`src/rtl/uart_pkg.sv`:
```
// Shared UART definitions: frame geometry, minimum usable divisor and the
// receiver state encoding. UART_v1 imports the same package.
package uart_pkg;

    localparam int DATA_BITS      = 8;
    localparam int BYTES_PER_WORD = 4;
    localparam int DIV_W          = 16;
    localparam int DIV_MIN        = 2;

    typedef enum logic [1:0] {
        IDLE  = 2'd0,
        START = 2'd1,
        DATA  = 2'd2,
        STOP  = 2'd3
    } rx_state_t;

endpackage

```
`src/rtl/uart_rx_bit_timer.sv`:
```
// Bit-period timer for the UART receiver. The counter restarts whenever the
// FSM asks for it and flags the mid-bit and full-bit points of the period.
module uart_rx_bit_timer #(
    parameter int DIV_W = uart_pkg::DIV_W
) (
    input  logic             clk,
    input  logic             rst,
    input  logic             clear,
    input  logic [DIV_W-1:0] div,
    output logic             half_tick,
    output logic             full_tick
);

    logic [DIV_W-1:0] cnt_q;

    // Count clocks within the current bit period; clear restarts at zero.
    always_ff @(posedge clk or posedge rst) begin
        if (rst) begin
            cnt_q <= '0;
        end else if (clear) begin
            cnt_q <= '0;
        end else begin
            cnt_q <= cnt_q + DIV_W'(1);
        end
    end

    // Divisors below two never reach these compares because the FSM stays idle.
    assign half_tick = (cnt_q == ((div >> 1) - DIV_W'(1)));
    assign full_tick = (cnt_q == (div - DIV_W'(1)));

endmodule

```
`src/rtl/uart_rx_word.sv`:
```
// UART 8N1 receiver that assembles consecutive bytes, first byte in the low
// lane, into one output word. Holds the input synchronizer, receive FSM,
// shift register and word assembly; bit timing lives in uart_rx_bit_timer.
module uart_rx_word
    import uart_pkg::*;
#(
    parameter int DATA_BITS      = uart_pkg::DATA_BITS,
    parameter int BYTES_PER_WORD = uart_pkg::BYTES_PER_WORD,
    parameter int DIV_W          = uart_pkg::DIV_W,
    localparam int WORD_W        = DATA_BITS * BYTES_PER_WORD,
    localparam int BC_W          = $clog2(BYTES_PER_WORD)
) (
    input  logic              clk,
    input  logic              rst,
    input  logic              div_en,
    input  logic [DIV_W-1:0]  div_in,
    input  logic              ser_rx,
    output logic [WORD_W-1:0] d_out,
    output logic              rx_valid,
    output logic              rx_busy,
    output logic              frame_err,
    output logic [BC_W-1:0]   byte_cnt
);

    localparam int BI_W = $clog2(DATA_BITS);

    logic                 sync1_q, rx_s, rx_prev_q;
    rx_state_t            state_q, state_d;
    logic [DIV_W-1:0]     div_q, div_d;
    logic [BI_W-1:0]      bit_idx_q, bit_idx_d;
    logic [DATA_BITS-1:0] shreg_q, shreg_d;
    logic [WORD_W-1:0]    word_q, word_d;
    logic [WORD_W-1:0]    dout_q, dout_d;
    logic [BC_W-1:0]      byte_cnt_q, byte_cnt_d;
    logic                 valid_q, valid_d;
    logic                 ferr_q, ferr_d;
    logic                 timer_clear, half_tick, full_tick;

    uart_rx_bit_timer #(.DIV_W(DIV_W)) u_timer (
        .clk       (clk),
        .rst       (rst),
        .clear     (timer_clear),
        .div       (div_q),
        .half_tick (half_tick),
        .full_tick (full_tick)
    );

    // Two-flop synchronizer plus one history flop for start-edge detection;
    // all reset to the idle-high line level.
    always_ff @(posedge clk or posedge rst) begin
        if (rst) begin
            sync1_q   <= 1'b1;
            rx_s      <= 1'b1;
            rx_prev_q <= 1'b1;
        end else begin
            sync1_q   <= ser_rx;
            rx_s      <= sync1_q;
            rx_prev_q <= rx_s;
        end
    end

    // Receive FSM and word assembly; a start needs a falling edge so a held
    // break line cannot retrigger after a framing error.
    always_comb begin
        state_d     = state_q;
        div_d       = div_q;
        bit_idx_d   = bit_idx_q;
        shreg_d     = shreg_q;
        word_d      = word_q;
        dout_d      = dout_q;
        byte_cnt_d  = byte_cnt_q;
        valid_d     = 1'b0;
        ferr_d      = 1'b0;
        timer_clear = 1'b0;
        case (state_q)
            IDLE: begin
                timer_clear = 1'b1;
                if (div_en) begin
                    div_d      = div_in;
                    byte_cnt_d = '0;
                end
                if (!rx_s && rx_prev_q && (div_q >= DIV_W'(DIV_MIN))) begin
                    state_d = START;
                end
            end
            START: begin
                if (half_tick) begin
                    bit_idx_d = '0;
                    state_d   = rx_s ? IDLE : DATA;
                end
            end
            DATA: begin
                if (full_tick) begin
                    timer_clear = 1'b1;
                    shreg_d     = {rx_s, shreg_q[DATA_BITS-1:1]};
                    if (bit_idx_q == BI_W'(DATA_BITS - 1)) begin
                        state_d = STOP;
                    end else begin
                        bit_idx_d = bit_idx_q + BI_W'(1);
                    end
                end
            end
            STOP: begin
                if (full_tick) begin
                    state_d = IDLE;
                    if (rx_s) begin
                        word_d[byte_cnt_q*DATA_BITS +: DATA_BITS] = shreg_q;
                        if (byte_cnt_q == BC_W'(BYTES_PER_WORD - 1)) begin
                            dout_d     = word_d;
                            valid_d    = 1'b1;
                            byte_cnt_d = '0;
                        end else begin
                            byte_cnt_d = byte_cnt_q + BC_W'(1);
                        end
                    end else begin
                        ferr_d     = 1'b1;
                        byte_cnt_d = '0;
                    end
                end
            end
            default: state_d = IDLE;
        endcase
        if (state_d != state_q) begin
            timer_clear = 1'b1;
        end
    end

    // Register FSM state, datapath and output pulses.
    always_ff @(posedge clk or posedge rst) begin
        if (rst) begin
            state_q    <= IDLE;
            div_q      <= '0;
            bit_idx_q  <= '0;
            shreg_q    <= '0;
            word_q     <= '0;
            dout_q     <= '0;
            byte_cnt_q <= '0;
            valid_q    <= 1'b0;
            ferr_q     <= 1'b0;
        end else begin
            state_q    <= state_d;
            div_q      <= div_d;
            bit_idx_q  <= bit_idx_d;
            shreg_q    <= shreg_d;
            word_q     <= word_d;
            dout_q     <= dout_d;
            byte_cnt_q <= byte_cnt_d;
            valid_q    <= valid_d;
            ferr_q     <= ferr_d;
        end
    end

    assign d_out     = dout_q;
    assign rx_valid  = valid_q;
    assign frame_err = ferr_q;
    assign byte_cnt  = byte_cnt_q;
    assign rx_busy   = (state_q != IDLE);

endmodule

```
`config.mk`:
```
export PLATFORM = ihp-sg13g2
export DESIGN_NAME = uart_rx_word
export DESIGN_NICKNAME = d
export VERILOG_FILES = /design/src/rtl/uart_pkg.sv /design/src/rtl/uart_rx_bit_timer.sv /design/src/rtl/uart_rx_word.sv
export SDC_FILE = /design/constraint.sdc
export NUM_CORES = 1
export LEC_CHECK = 0
export ABC_AREA = 0
export BUFFER_PORTS_ARGS = -buffer_cell sg13g2_buf_2
export CAP_MARGIN = 5
export CORE_UTILIZATION = 60
export DETAILED_ROUTE_END_ITERATION = 12
export PLACE_DENSITY = 0.82
export SETUP_SLACK_MARGIN = 0.5
export SYNTH_ARGS = -nofsm -noshare
export SYNTH_HDL_FRONTEND = slang
export SYNTH_SLANG_ARGS = --single-unit
export TNS_END_PERCENT = 5
```
`constraint.sdc`:
```
create_clock -name clk -period 4.7 [get_ports clk]
set_input_delay 0.47 -clock clk [delete_from_list [all_inputs] [get_ports clk]]
set_output_delay 0.47 -clock clk [all_outputs]
set_load 0.01 [all_outputs]
```
Word-level counts from Yosys, hierarchy flattened
Cells that the tools add are included.
Storage, ports and cells
  input bits: 20
  bits in registers: 116
  output and inout bits: 37
Cells by class
  shifts and indexed selects: 2
  eq/ne operators: 13
  magnitude comparators: 1
  $add $sub $neg: 6
  muxes and demuxes: 28
  reductions and logical operators: 13
Operator list (number)
  $neg A5 Y34: 1
  $shift A8 B34 Y32 const A: 1
  $shiftx A8 B34 Y32: 1
  $bwmux W32: 1
  $eq A16 B16 Y1: 2
  $mux W2: 10
  $add A16 B1 Y16 const B: 1
  $ge A16 B2 Y1 const B: 1
  $mux W16: 1
  $sub A15 B1 Y16 const B: 1
  $sub A16 B1 Y16 const B: 1
  $ne A2 B2 Y1 const B: 5
  $mux W1: 9
  $mux W3: 3
  $pmux W2 S4: 1
  $reduce_and A4 Y1: 2
  $eq A2 B2 Y1 const B: 3
  $pmux W3 S2: 1
  $reduce_and A3 Y1: 2
  $reduce_bool A2 Y1: 3
  $pmux W2 S2: 1
  $reduce_and A2 Y1: 2
  $add A3 B1 Y3 const B: 1
  $eq A3 B3 Y1 const B: 1
  7 further kinds: 8

Longest topological paths before layout
Gate-level depths: netlist of the first run.
  depth after elaboration: 8
  mapped depth: 13
  gate-level depth less buffers: 8

Hierarchy
From an unflattened synthesis of the first run, not the netlist that was laid out.
Unflattened totals
  cell total of the unflattened synthesis: 470
  area total of the unflattened synthesis: 9688.8 sq um
By module, submodules not included
  uart_rx_word: times used 1, area an instance 6593.5 sq um, cells each 235
  uart_rx_bit_timer: times used 1, area an instance 3095.3 sq um, cells each 235

Least setup slack after synthesis of the first run
OpenSTA, ideal clock, no wires.
  kind: reg2reg
  start point: register div_q[0]
  end point: register dout_q[0], in the netlist d_out[0]
  arrival: 1.774 ns
  library setup time: 0.118 ns
  path slack: 2.808 ns
  period minus slack after synthesis: 1.892 ns
  stages on the path, launching flop included: 13
  required time: 4.582 ns
  path through: dfrbpq_1 > buf_8 > nor4_2 > nor2b_1 > mux2_1 > or3_1 > nor3_2 > nand4_1 > buf_8 > or2_1 > buf_8 > buf_16 > mux2_1
Between the ends
  longest elaborated chain between the ends: 3
RTL lines
  start, declared: RTL line uart_rx_word.sv:29  | logic [DIV_W-1:0] div_q, div_d;
  start signal, assigned: RTL line uart_rx_word.sv:142  | div_q <= div_d;
  $sub A16 B1 Y16: RTL line uart_rx_bit_timer.sv:29  | assign full_tick = (cnt_q == (div - DIV_W'(1)));
  $eq A16 B16 Y1: RTL line uart_rx_bit_timer.sv:29
  $reduce_and A4 Y1 (no source line)
  end signal, assigned: RTL line uart_rx_word.sv:146  | dout_q <= dout_d;
  end, declared: RTL line uart_rx_word.sv:33  | logic [WORD_W-1:0] dout_q, dout_d;
Every way passes these cells.
A chain may end at the register's enable or synchronous reset.

Worst setup path after layout of the first run
  start point: register div_q[4]
  end point: register dout_q[19], in the netlist d_out[19]
Same word-level chain as after synthesis.

==> results.toml, run 1 <==
[sta]
maxSlewViolCount = 0
worst_slew_pin_slew_ps = 628
finClkSkew_ps = 4.77
hold_ws_ps = 194
fin_crit_sh = 0.601
min_period_ps = 2830
clock.fmax_mhz = 354
finalSetupTns_ps = 0
drv_fanout = 1
hold_viol = 0
rsz0062_at_grt = "false"
finalSetupViolations = 0
slew_headroom = 0.750

[worst_setup_path]
cp_num_buf_inv = 4
crit_path_cell_trace = "buf_1 > nor4_1 > nand2_2 > xnor2_1 > a221oi_1 > nor3_2 > nand4_1 > or2_1 > buf_1 > buf_1 > buf_1 > mux2_1"
critPathLaunchType = "flop"
r2r_end = "d_out[19]$_DFFE_PP0P_"
crit_top_cell = "buf_1"
arrival_ps = 3050
crit_path_end_kind = "flop"
rr_worst_depth = 12
cp.depth = 12
crit_family = "simple AND/OR/NAND/NOR gates"
ff2ff_setup_slack_ps = 1870
max_stage_delay_ps = 460
crit_slowest_cell = "nand4_1"
path_class = "reg -> reg"
worstPathRequired_ps = 4920
path_max_fanout = 8
r2r_start = "div_q[4]$_DFFE_PP0P_"

[final_layout]
syn2layout_area_growth_pct = 5.15
layout-drive-gt1-share = 0.147
layout_common_cells = "dfrbpq_1, mux2_1, buf_2"
fillers = 782
final_util = 0.642
antenna_cells = 0
layout_commonest_cell = "dfrbpq_1"
finish.net_count = 582

[placement]
gp_congestion = 0.471
portBuffers = 56
dp_hpwl_mm = 12.2

[route]
avgRoutedWirePerCell_um = 28.0
vias_per_cell = 6.67
vias = 3763
dr.pass1.iters = 4
drt-total-wl_mm = 15.8
final_antenna_net_count = 0
drt_iter0_drc = 275
drc = 0

[grt]
overflow = 0
grt_usage = 0.0825
grt_max_degree = 17
grt_pass1_wl_mm = 25.5
grt_pass1_vias = 3790
antenna_found_initial = 0

[floorplan]
start_util = 0.611
core_area_um2 = 16700
dieArea_um2 = 27400
ios = 57
rows = 34
die_x_um = 165
die_y_um = 165
taps = 0

[clock_tree]
cts_buffers = 17
clock_sinks = 108
cts_tree = "built"
cts.htree.levels = 4
cts_buffer_depth = 2
postCtsHoldBufs = 0
ctsResizeCount = 0
clkLatencyLatePin_ps = 340
clkSlewWorstSetupHoldPaths_ps = 40
cts_root_buffer = "buf_4"
cts_setup_buffers = 0

[run_status]
violations = "fanout limit"
status = "finished, violations left"

[power]
cellLeakagePower_nw = 440
clkPwrFrac = 0.213
vdd.ir_drop.worst_v = 0.00199
internal_power_w = 0.00176
p_sw_w = 0.000469
swShare = 0.210
powerDensity_nw_per_um2 = 208
seqPwrFrac = 0.631
comb_power_share = 0.157
finalPower_w = 0.00223

[synthesis]
synth.distinct_cells = 33
synth_area_per_cell_um2 = 20.3
ys.warnings.count = 1
syn_nets = 523
postSynthCellCount = 503
ys_seq_area_frac = 0.518
synth.ff_latch_count = 108
netlist_area_um2 = 10200

[job]
cap_viol_max_count = 0

[hold_path]
hp-start = "sync1_q$_DFF_PP1_"
hp-class = "reg -> reg"
hold_end = "rx_s$_DFF_PP1_"
worstHoldPathCells = 0
## area by class of cell
cell class	count	area [um^2]	area share
timing repair buffer	95	791	0.0737
sequential	108	5290	0.493
inverter	16	87.1	0.00811
clock inverter	4	21.8	0.00203
clock buffer	17	392	0.0365
multi-input combinational	324	4160	0.387
## flip-flops by register name, indices dropped and copies added (netlist names)
| register | cells |
|---|---|
| bit_idx_q | 3 |
| byte_cnt | 2 |
| u_timer.cnt_q | 16 |
| shreg_q | 8 |
| rx_valid | 1 |
| word_q | 24 |
| frame_err | 1 |
| sync1_q | 1 |
| d_out | 32 |
| state_q | 2 |
| rx_s | 1 |
| rx_prev_q | 1 |
| div_q | 16 |
## Yosys cell counts (all sizes together)
library cell | number | area (um^2)
and4 | 5 | 72.6
xor2 | 16 | 232
mux2 | 87 | 1580
nor2b | 11 | 99.8
nor3 | 16 | 160
and2 | 7 | 63.5
nand2 | 20 | 149
xnor2 | 26 | 377
and3 | 3 | 38.1
nand2b | 12 | 109
nor4 | 17 | 261
inv | 16 | 87.1
a221oi | 5 | 72.6
a21o | 6 | 76.2
buf | 55 | 679
nand3b | 2 | 25.4
nor2 | 28 | 203
or3 | 4 | 50.8
nand3 | 13 | 118
nand4 | 9 | 98.0
dfrbpq | 108 | 5290
or2 | 1 | 9.07
o21ai | 12 | 109
a22oi | 5 | 54.2
a21oi | 14 | 127
or4 | 5 | 72.6
## power by group through the flow
| stage | Sequential, W | Combinational, W | Clock (W) |
|---|---|---|---|
| after global routing | 0.00142 | 0.000388 | 0.000514 |
| final | 0.00141 | 0.000350 | 0.000475 |
| after global placement | 0.00142 | 0.000329 | 0 |
| after floorplan | 0.00137 | 0.000347 | 0 |
| after CTS | 0.00141 | 0.000346 | 0.000482 |
| after detailed placement | 0.00142 | 0.000343 | 0 |
## how the worst max path moves through the flow
| stage | from | to | slack [ps] |
|---|---|---|---|
| 2_1_floorplan | rst | bit_idx_q[0]$_DFFE_PP0P_ | 2170 |
| 3_3_place_gp | div_q[0]$_DFFE_PP0P_ | d_out[26]$_DFFE_PP0P_ | 2060 |
| 3_5_place_dp | div_q[4]$_DFFE_PP0P_ | d_out[10]$_DFFE_PP0P_ | 1920 |
| 4_1_cts | div_q[4]$_DFFE_PP0P_ | d_out[19]$_DFFE_PP0P_ | 1900 |
| 5_1_grt | div_q[4]$_DFFE_PP0P_ | d_out[27]$_DFFE_PP0P_ | 1650 |
| 6_report | div_q[4]$_DFFE_PP0P_ | d_out[19]$_DFFE_PP0P_ | 1870 |
## metrics by stage
| step | setup WS [ps] | cells | area [um^2] |
|---|---|---|---|
| final | 1870 | 564 | 10700 |
| after global routing | 1650 | 564 | 10700 |
| after CTS | 1900 | 564 | 10700 |
| after detailed placement | 1920 | 543 | 10300 |
| after global placement | 2060 | 543 | 10300 |
| after floorplan | 2170 | 503 | 10200 |
## cells by family after synthesis
kind of cell    share of synthesized area
simple gates                        0.150
flops                               0.518
mux                                 0.155
buf+inv                            0.0750
compound gates                     0.0430
xor+xnor                           0.0597
## layer usage
metal / GRT usage / share of wire / wire [um]
Metal2: 0.227 / 0.55 / 8740
Metal3: 0.115 / 0.41 / 6470
Metal4: 0.00101 / 0.036 / 574
Metal5: 0 / 0.00032 / 5
No activity file was read; power rests on OpenSTA's default activity.
==> inputs of run 2 (changes only) <==
Settings changed: ABC_AREA 0 to 1, CORE_UTILIZATION 60 to 54, PLACE_DENSITY 0.82 to 0.78.
Clock period 4.7 ns to 2.6 ns, I/O delays scaled along.
==> results.toml, run 2 <==
[run_status]
status = "finished, violations left"
violations = "fanout limit"

[sta]
maxSlewViolCount = 0
worst_slew_pin_slew_ps = 289
finalSetupTns_ps = 0
drv_fanout = 1
min_period_ps = 2300
finalSetupViolations = 0
clock.fmax_mhz = 434
setup_ws_ps = 297
fin_crit_sh = 0.886
slew_headroom = 0.885
rsz0062_at_grt = "true"
finClkSkew_ps = 15.3
hold_viol = 0

[synthesis]
synth_xor_xnor_area_share = 0.0523
ys_seq_area_frac = 0.512
synth.ff_latch_count = 116
synth_area_per_cell_um2 = 14.5
yosys_most_used_dff = "dfrbpq_1"
yosys.area_share.simple = 0.288
ys_top_cells_by_count = "nand2_1, dfrbpq_1, inv_1"
synth.largest_area_cell = "dfrbpq_1"
synth.distinct_cells = 26
synth_most_common_cell = "nand2_1"
netlist_area_um2 = 11100
syn_nets = 784
muxShareOfSynthArea = 0.00327
synth_area_leaders = "dfrbpq_1, nand2_1, o21ai_1, xnor2_1, nand4_1"
synth_comb_area_leader = "simple AND/OR/NAND/NOR gates"
synth_compound_area_frac = 0.0752
postSynthCellCount = 764
ys.warnings.count = 1
synth_top_area_frac = 0.512

[worst_setup_path]
cp_num_buf_inv = 4
crit_top_cell = "nand2_1"
crit_slowest_cell = "dfrbpq_2"
path_class = "reg -> reg"
path_max_fanout = 8
max_stage_delay_ps = 190
crit_path_cell_trace = "nor2_2 > buf_2 > nand3_1 > nor2_1 > nand2_1 > nand2_1 > nand2_1 > xnor2_1 > nand2_1 > nor2_2 > nand2_1 > nor2b_1 > nand2_1 > nor2_2 > nand3_1 > nor3_2 > buf_8 > buf_4 > buf_8 > nand4_1 > nand2_1"
crit_family = "simple AND/OR/NAND/NOR gates"
critPathLaunchType = "flop"
worstPathRequired_ps = 2840
arrival_ps = 2550
crit_path_end_kind = "flop"

[route]
dr.pass1.iters = 4
drc = 0
final_antenna_net_count = 0
drt-total-wl_mm = 22.4
drt_iter0_drc = 327
vias_per_cell = 6.04
vias = 5790
avgRoutedWirePerCell_um = 23.4

[placement]
dp_hpwl_mm = 15.4
gp_congestion = 0.477
placed_cells = 850
dpl_worst_slack_ps = 72.5
portBuffers = 56

[final_layout]
layout-drive-gt1-share = 0.189
antenna_cells = 0
finish.net_count = 968
layout_common_cells = "nand2_1, dfrbpq_1, inv_1, buf_1, buf_2"
fin_cells = 958
fillers = 899
layout_commonest_cell = "nand2_1"
syn2layout_area_growth_pct = 26.1

[clock_tree]
cts_root_buffer = "buf_8"
clock_sinks = 116
cts.htree.levels = 5
clkSlewWorstSetupHoldPaths_ps = 20
cts_tree = "built"
cts_buffer_depth = 3
cts_buffers = 49
clkLatencyLatePin_ps = 370

[floorplan]
taps = 0
dieArea_um2 = 31800
core_area_um2 = 20000
ios = 57
rows = 37
die_y_um = 178
die_x_um = 178
start_util = 0.555

[grt]
grt_max_degree = 17
antenna_found_initial = 0
overflow = 0
grt_pass1_wl_mm = 35.2
grt_pass1_vias = 5532
grt_usage = 0.0947

[hold_path]
hp-class = "in -> reg"

[power]
powerDensity_nw_per_um2 = 408
vdd.ir_drop.worst_v = 0.0111
cellLeakagePower_nw = 487

[job]
cap_viol_max_count = 0
-- run 2: what timing repair did --
action / 4_1_cts / 5_1_grt
hold buffers: 1 / 0
resized for setup: 34 / 28
setup endpoints to repair: 97 / 97
pin swaps: 17 / 24
hold endpoints to repair: 1 / 0
setup buffers: 28 / 18
-- run 2: cells by family after synthesis --
kind of cell              Yosys count
and+or+nand+nor                   400
DFF                               116
buffers and inverters             114
AOI/OAI and AO/OA                  92
xor gates and xnor gates           40
muxes                               2
-- run 2: where the power goes --
part           switching, W  internal, W
Clock              0.000727      0.00183
Sequential        0.0000769      0.00256
Combinational      0.000291     0.000222
Total               0.00109      0.00462
-- run 2: worst paths after layout --
path / from / endpoint / slack, ps / cells after the start
max reg2reg: div_q[2]$_DFFE_PP0P_ / d_out[19]$_DFFE_PP0P_ / 300 / 21
min: div_in[15] / div_q[15]$_DFFE_PP0P_ / 80 / 3
min in group asynchronous: rst / d_out[25]$_DFFE_PP0P_ / 150 / 2
max in group asynchronous: rst / word_q[1]$_DFFE_PP0P_ / 1610 / 5
min reg2reg: sync1_q$_DFF_PP1_ / rx_s$_DFF_PP1_ / 190 / 0
max: div_q[2]$_DFFE_PP0P_ / d_out[19]$_DFFE_PP0P_ / 300 / 21
-- run 2: per-layer routing --
metal | wire (um) | GRT usage
Metal2 | 11900 | 0.252
Metal3 | 8960 | 0.136
Metal4 | 1530 | 0.00298
Metal5 | 0 | 0
-- run 2: area by class of cell --
type | count | area, um^2 | share of cell area
inverter | 76 | 426 | 0.0305
timing repair buffer | 171 | 1560 | 0.112
multi-input combinational | 534 | 4740 | 0.339
clock inverter | 12 | 65.3 | 0.00467
clock buffer | 49 | 1500 | 0.107
sequential | 116 | 5690 | 0.407
-- run 2: per-stage QoR --
stage | hold WS [ps] | util | instance area (um^2) | power, W
floorplan | 184 | - | 11100 | 0.00300
global route | 73.6 | 0.699 | 14000 | 0.00590
finish | 81.1 | 0.699 | 14000 | 0.00571
CTS | 61.3 | 0.688 | 13800 | 0.00568
global placement | 184 | 0.592 | 11800 | 0.00306
detailed placement | 187 | 0.592 | 11800 | 0.00309
-- run 2: worst reg2reg max path, delay by kind of cell (launching register included) --
kind                      cells  stage delay, ps
and+or+nand+nor              16            1500
DFF                           1             190
buffers and inverters         4             430
xor gates and xnor gates      1              80
==> inputs of run 3 (changes only) <==
Settings changed: REMOVE_ABC_BUFFERS from default to 1.
==> results.toml, run 3 (synthesis results as in run 2) <==
[sta]
slew_headroom = 0.900
rsz0062_at_grt = "true"
worst_slew_pin_slew_ps = 250
clock.fmax_mhz = 431
finalSetupTns_ps = 0
finalSetupViolations = 0
hold_viol = 0
finClkSkew_ps = 5.43
drv_fanout = 1
maxSlewViolCount = 0
min_period_ps = 2320
hold_ws_ps = 76.0
fin_crit_sh = 0.892

[final_layout]
finish.net_count = 979
layout-drive-gt1-share = 0.191
final_cell_area_um2 = 14200
layout_common_cells = "nand2_1, dfrbpq_1, buf_1"
final_util = 0.711
syn2layout_area_growth_pct = 28.3
antenna_cells = 0
layout_commonest_cell = "nand2_1"

[floorplan]
start_util = 0.555
rows = 37
die_y_um = 178
die_x_um = 178
taps = 0
dieArea_um2 = 31800
ios = 57
core_area_um2 = 20000

[power]
powerDensity_nw_per_um2 = 402
vdd.ir_drop.worst_v = 0.00698
cellLeakagePower_nw = 486
finalPower_w = 0.00572

[hold_path]
hp-class = "in -> reg"
hp-start = "div_in[14]"
worstHoldPathCells = 3
hold_end = "div_q[14]$_DFFE_PP0P_"

[worst_setup_path]
arrival_ps = 2550
worstPathRequired_ps = 2830
rr_worst_depth = 18
crit_path_end_kind = "flop"
critPathLaunchType = "flop"
ff2ff_setup_slack_ps = 280
r2r_end = "shreg_q[4]$_DFFE_PP0P_"
max_stage_delay_ps = 210
crit_slowest_cell = "dfrbpq_1"
r2r_start = "div_q[3]$_DFFE_PP0P_"
path_max_fanout = 6
crit_top_cell = "nor2_2"
path_class = "reg -> reg"
crit_path_cell_trace = "inv_4 > nand4_1 > buf_2 > nor3_2 > nand3_1 > nor2_2 > nand3_1 > nor2_2 > nand4_1 > nand2_1 > nand3_1 > nor2_2 > nand2_2 > buf_1 > nor2_2 > buf_1 > nand2_1 > o21ai_1"

[route]
vias_per_cell = 6.05
drt-total-wl_mm = 22.9
avgRoutedWirePerCell_um = 23.7
dr.pass1.iters = 4
drc = 0
final_antenna_net_count = 0
drt_iter0_drc = 379
vias = 5858

[clock_tree]
clkLatencyLatePin_ps = 360
cts_buffers = 49
clock_sinks = 116
cts_tree = "built"
cts_buffer_depth = 3
clkSlewWorstSetupHoldPaths_ps = 20
cts_root_buffer = "buf_8"
cts.htree.levels = 5

[grt]
antenna_found_initial = 0
grt_pass1_vias = 5763
overflow = 0
grt_max_degree = 17
grt_usage = 0.0960
grt_pass1_wl_mm = 35.9

[placement]
dp_hpwl_mm = 15.0
placed_area_um2 = 11800
portBuffers = 56
gp_congestion = 0.479

[job]
cap_viol_max_count = 0

[run_status]
status = "finished, violations left"
violations = "fanout limit"
## run 3: where the power goes
group          total, W  internal, W  switching, W
clock           0.00256      0.00183      0.000726
sequential      0.00263      0.00256     0.0000742
combinational  0.000525     0.000225      0.000300
## run 3: repair_timing
item	in CTS	in global routing
gates cloned	0	0
hold buffers	1	0
setup buffers	30	16
resized for setup	49	38
setup endpoints to repair	96	97
pin swaps	14	25
hold endpoints to repair	1	0
## run 3: worst max-delay path by stage
stage | from | end | slack [ps] | cells past startpoint
finish | div_q[3]$_DFFE_PP0P_ | shreg_q[4]$_DFFE_PP0P_ | 280 | 18
global route | div_q[3]$_DFFE_PP0P_ | shreg_q[4]$_DFFE_PP0P_ | 40 | 21
CTS | div_q[1]$_DFFE_PP0P_ | word_q[17]$_DFFE_PP0P_ | 340 | 19
global placement | div_q[3]$_DFFE_PP0P_ | word_q[24]$_DFFE_PP0P_ | 220 | 20
floorplan | div_q[1]$_DFFE_PP0P_ | word_q[0]$_DFFE_PP0P_ | -610 | 18
detailed placement | div_q[1]$_DFFE_PP0P_ | word_q[24]$_DFFE_PP0P_ | 40 | 22
## run 3: layout make-up
class	instances	area [um^2]
Clock buffer	49	1500
Fill cell	846	5770
Timing Repair Buffer	182	1780
Multi-Input combinational cell	534	4770
Sequential cell	116	5690
Clock inverter	12	65.3
Inverter	76	423
## run 3: through the flow
stage               instances  worst slack [ps]
floorplan                 726              -614
global placement          861               224
detailed placement        861              35.4
CTS                       953               336
global route              969              43.0
finish                    969               281
## run 3: critical path, delay by kind of cell (launching register included)
kind | cells | cell delay, ps
AOI/OAI and AO/OA | 1 | 60
buffers and inverters | 4 | 400
DFF | 1 | 210
and+or+nand+nor | 13 | 1500
## run 3: layer usage
layer   part of all wire  wire [um]  up-vias  GRT usage
Metal2              0.57      13200     2682      0.265
Metal4             0.049       1130        6          0
Metal5            0.0015         34        -          0
Metal3              0.38       8620      233      0.133
Metal1                 -          -     2937          -
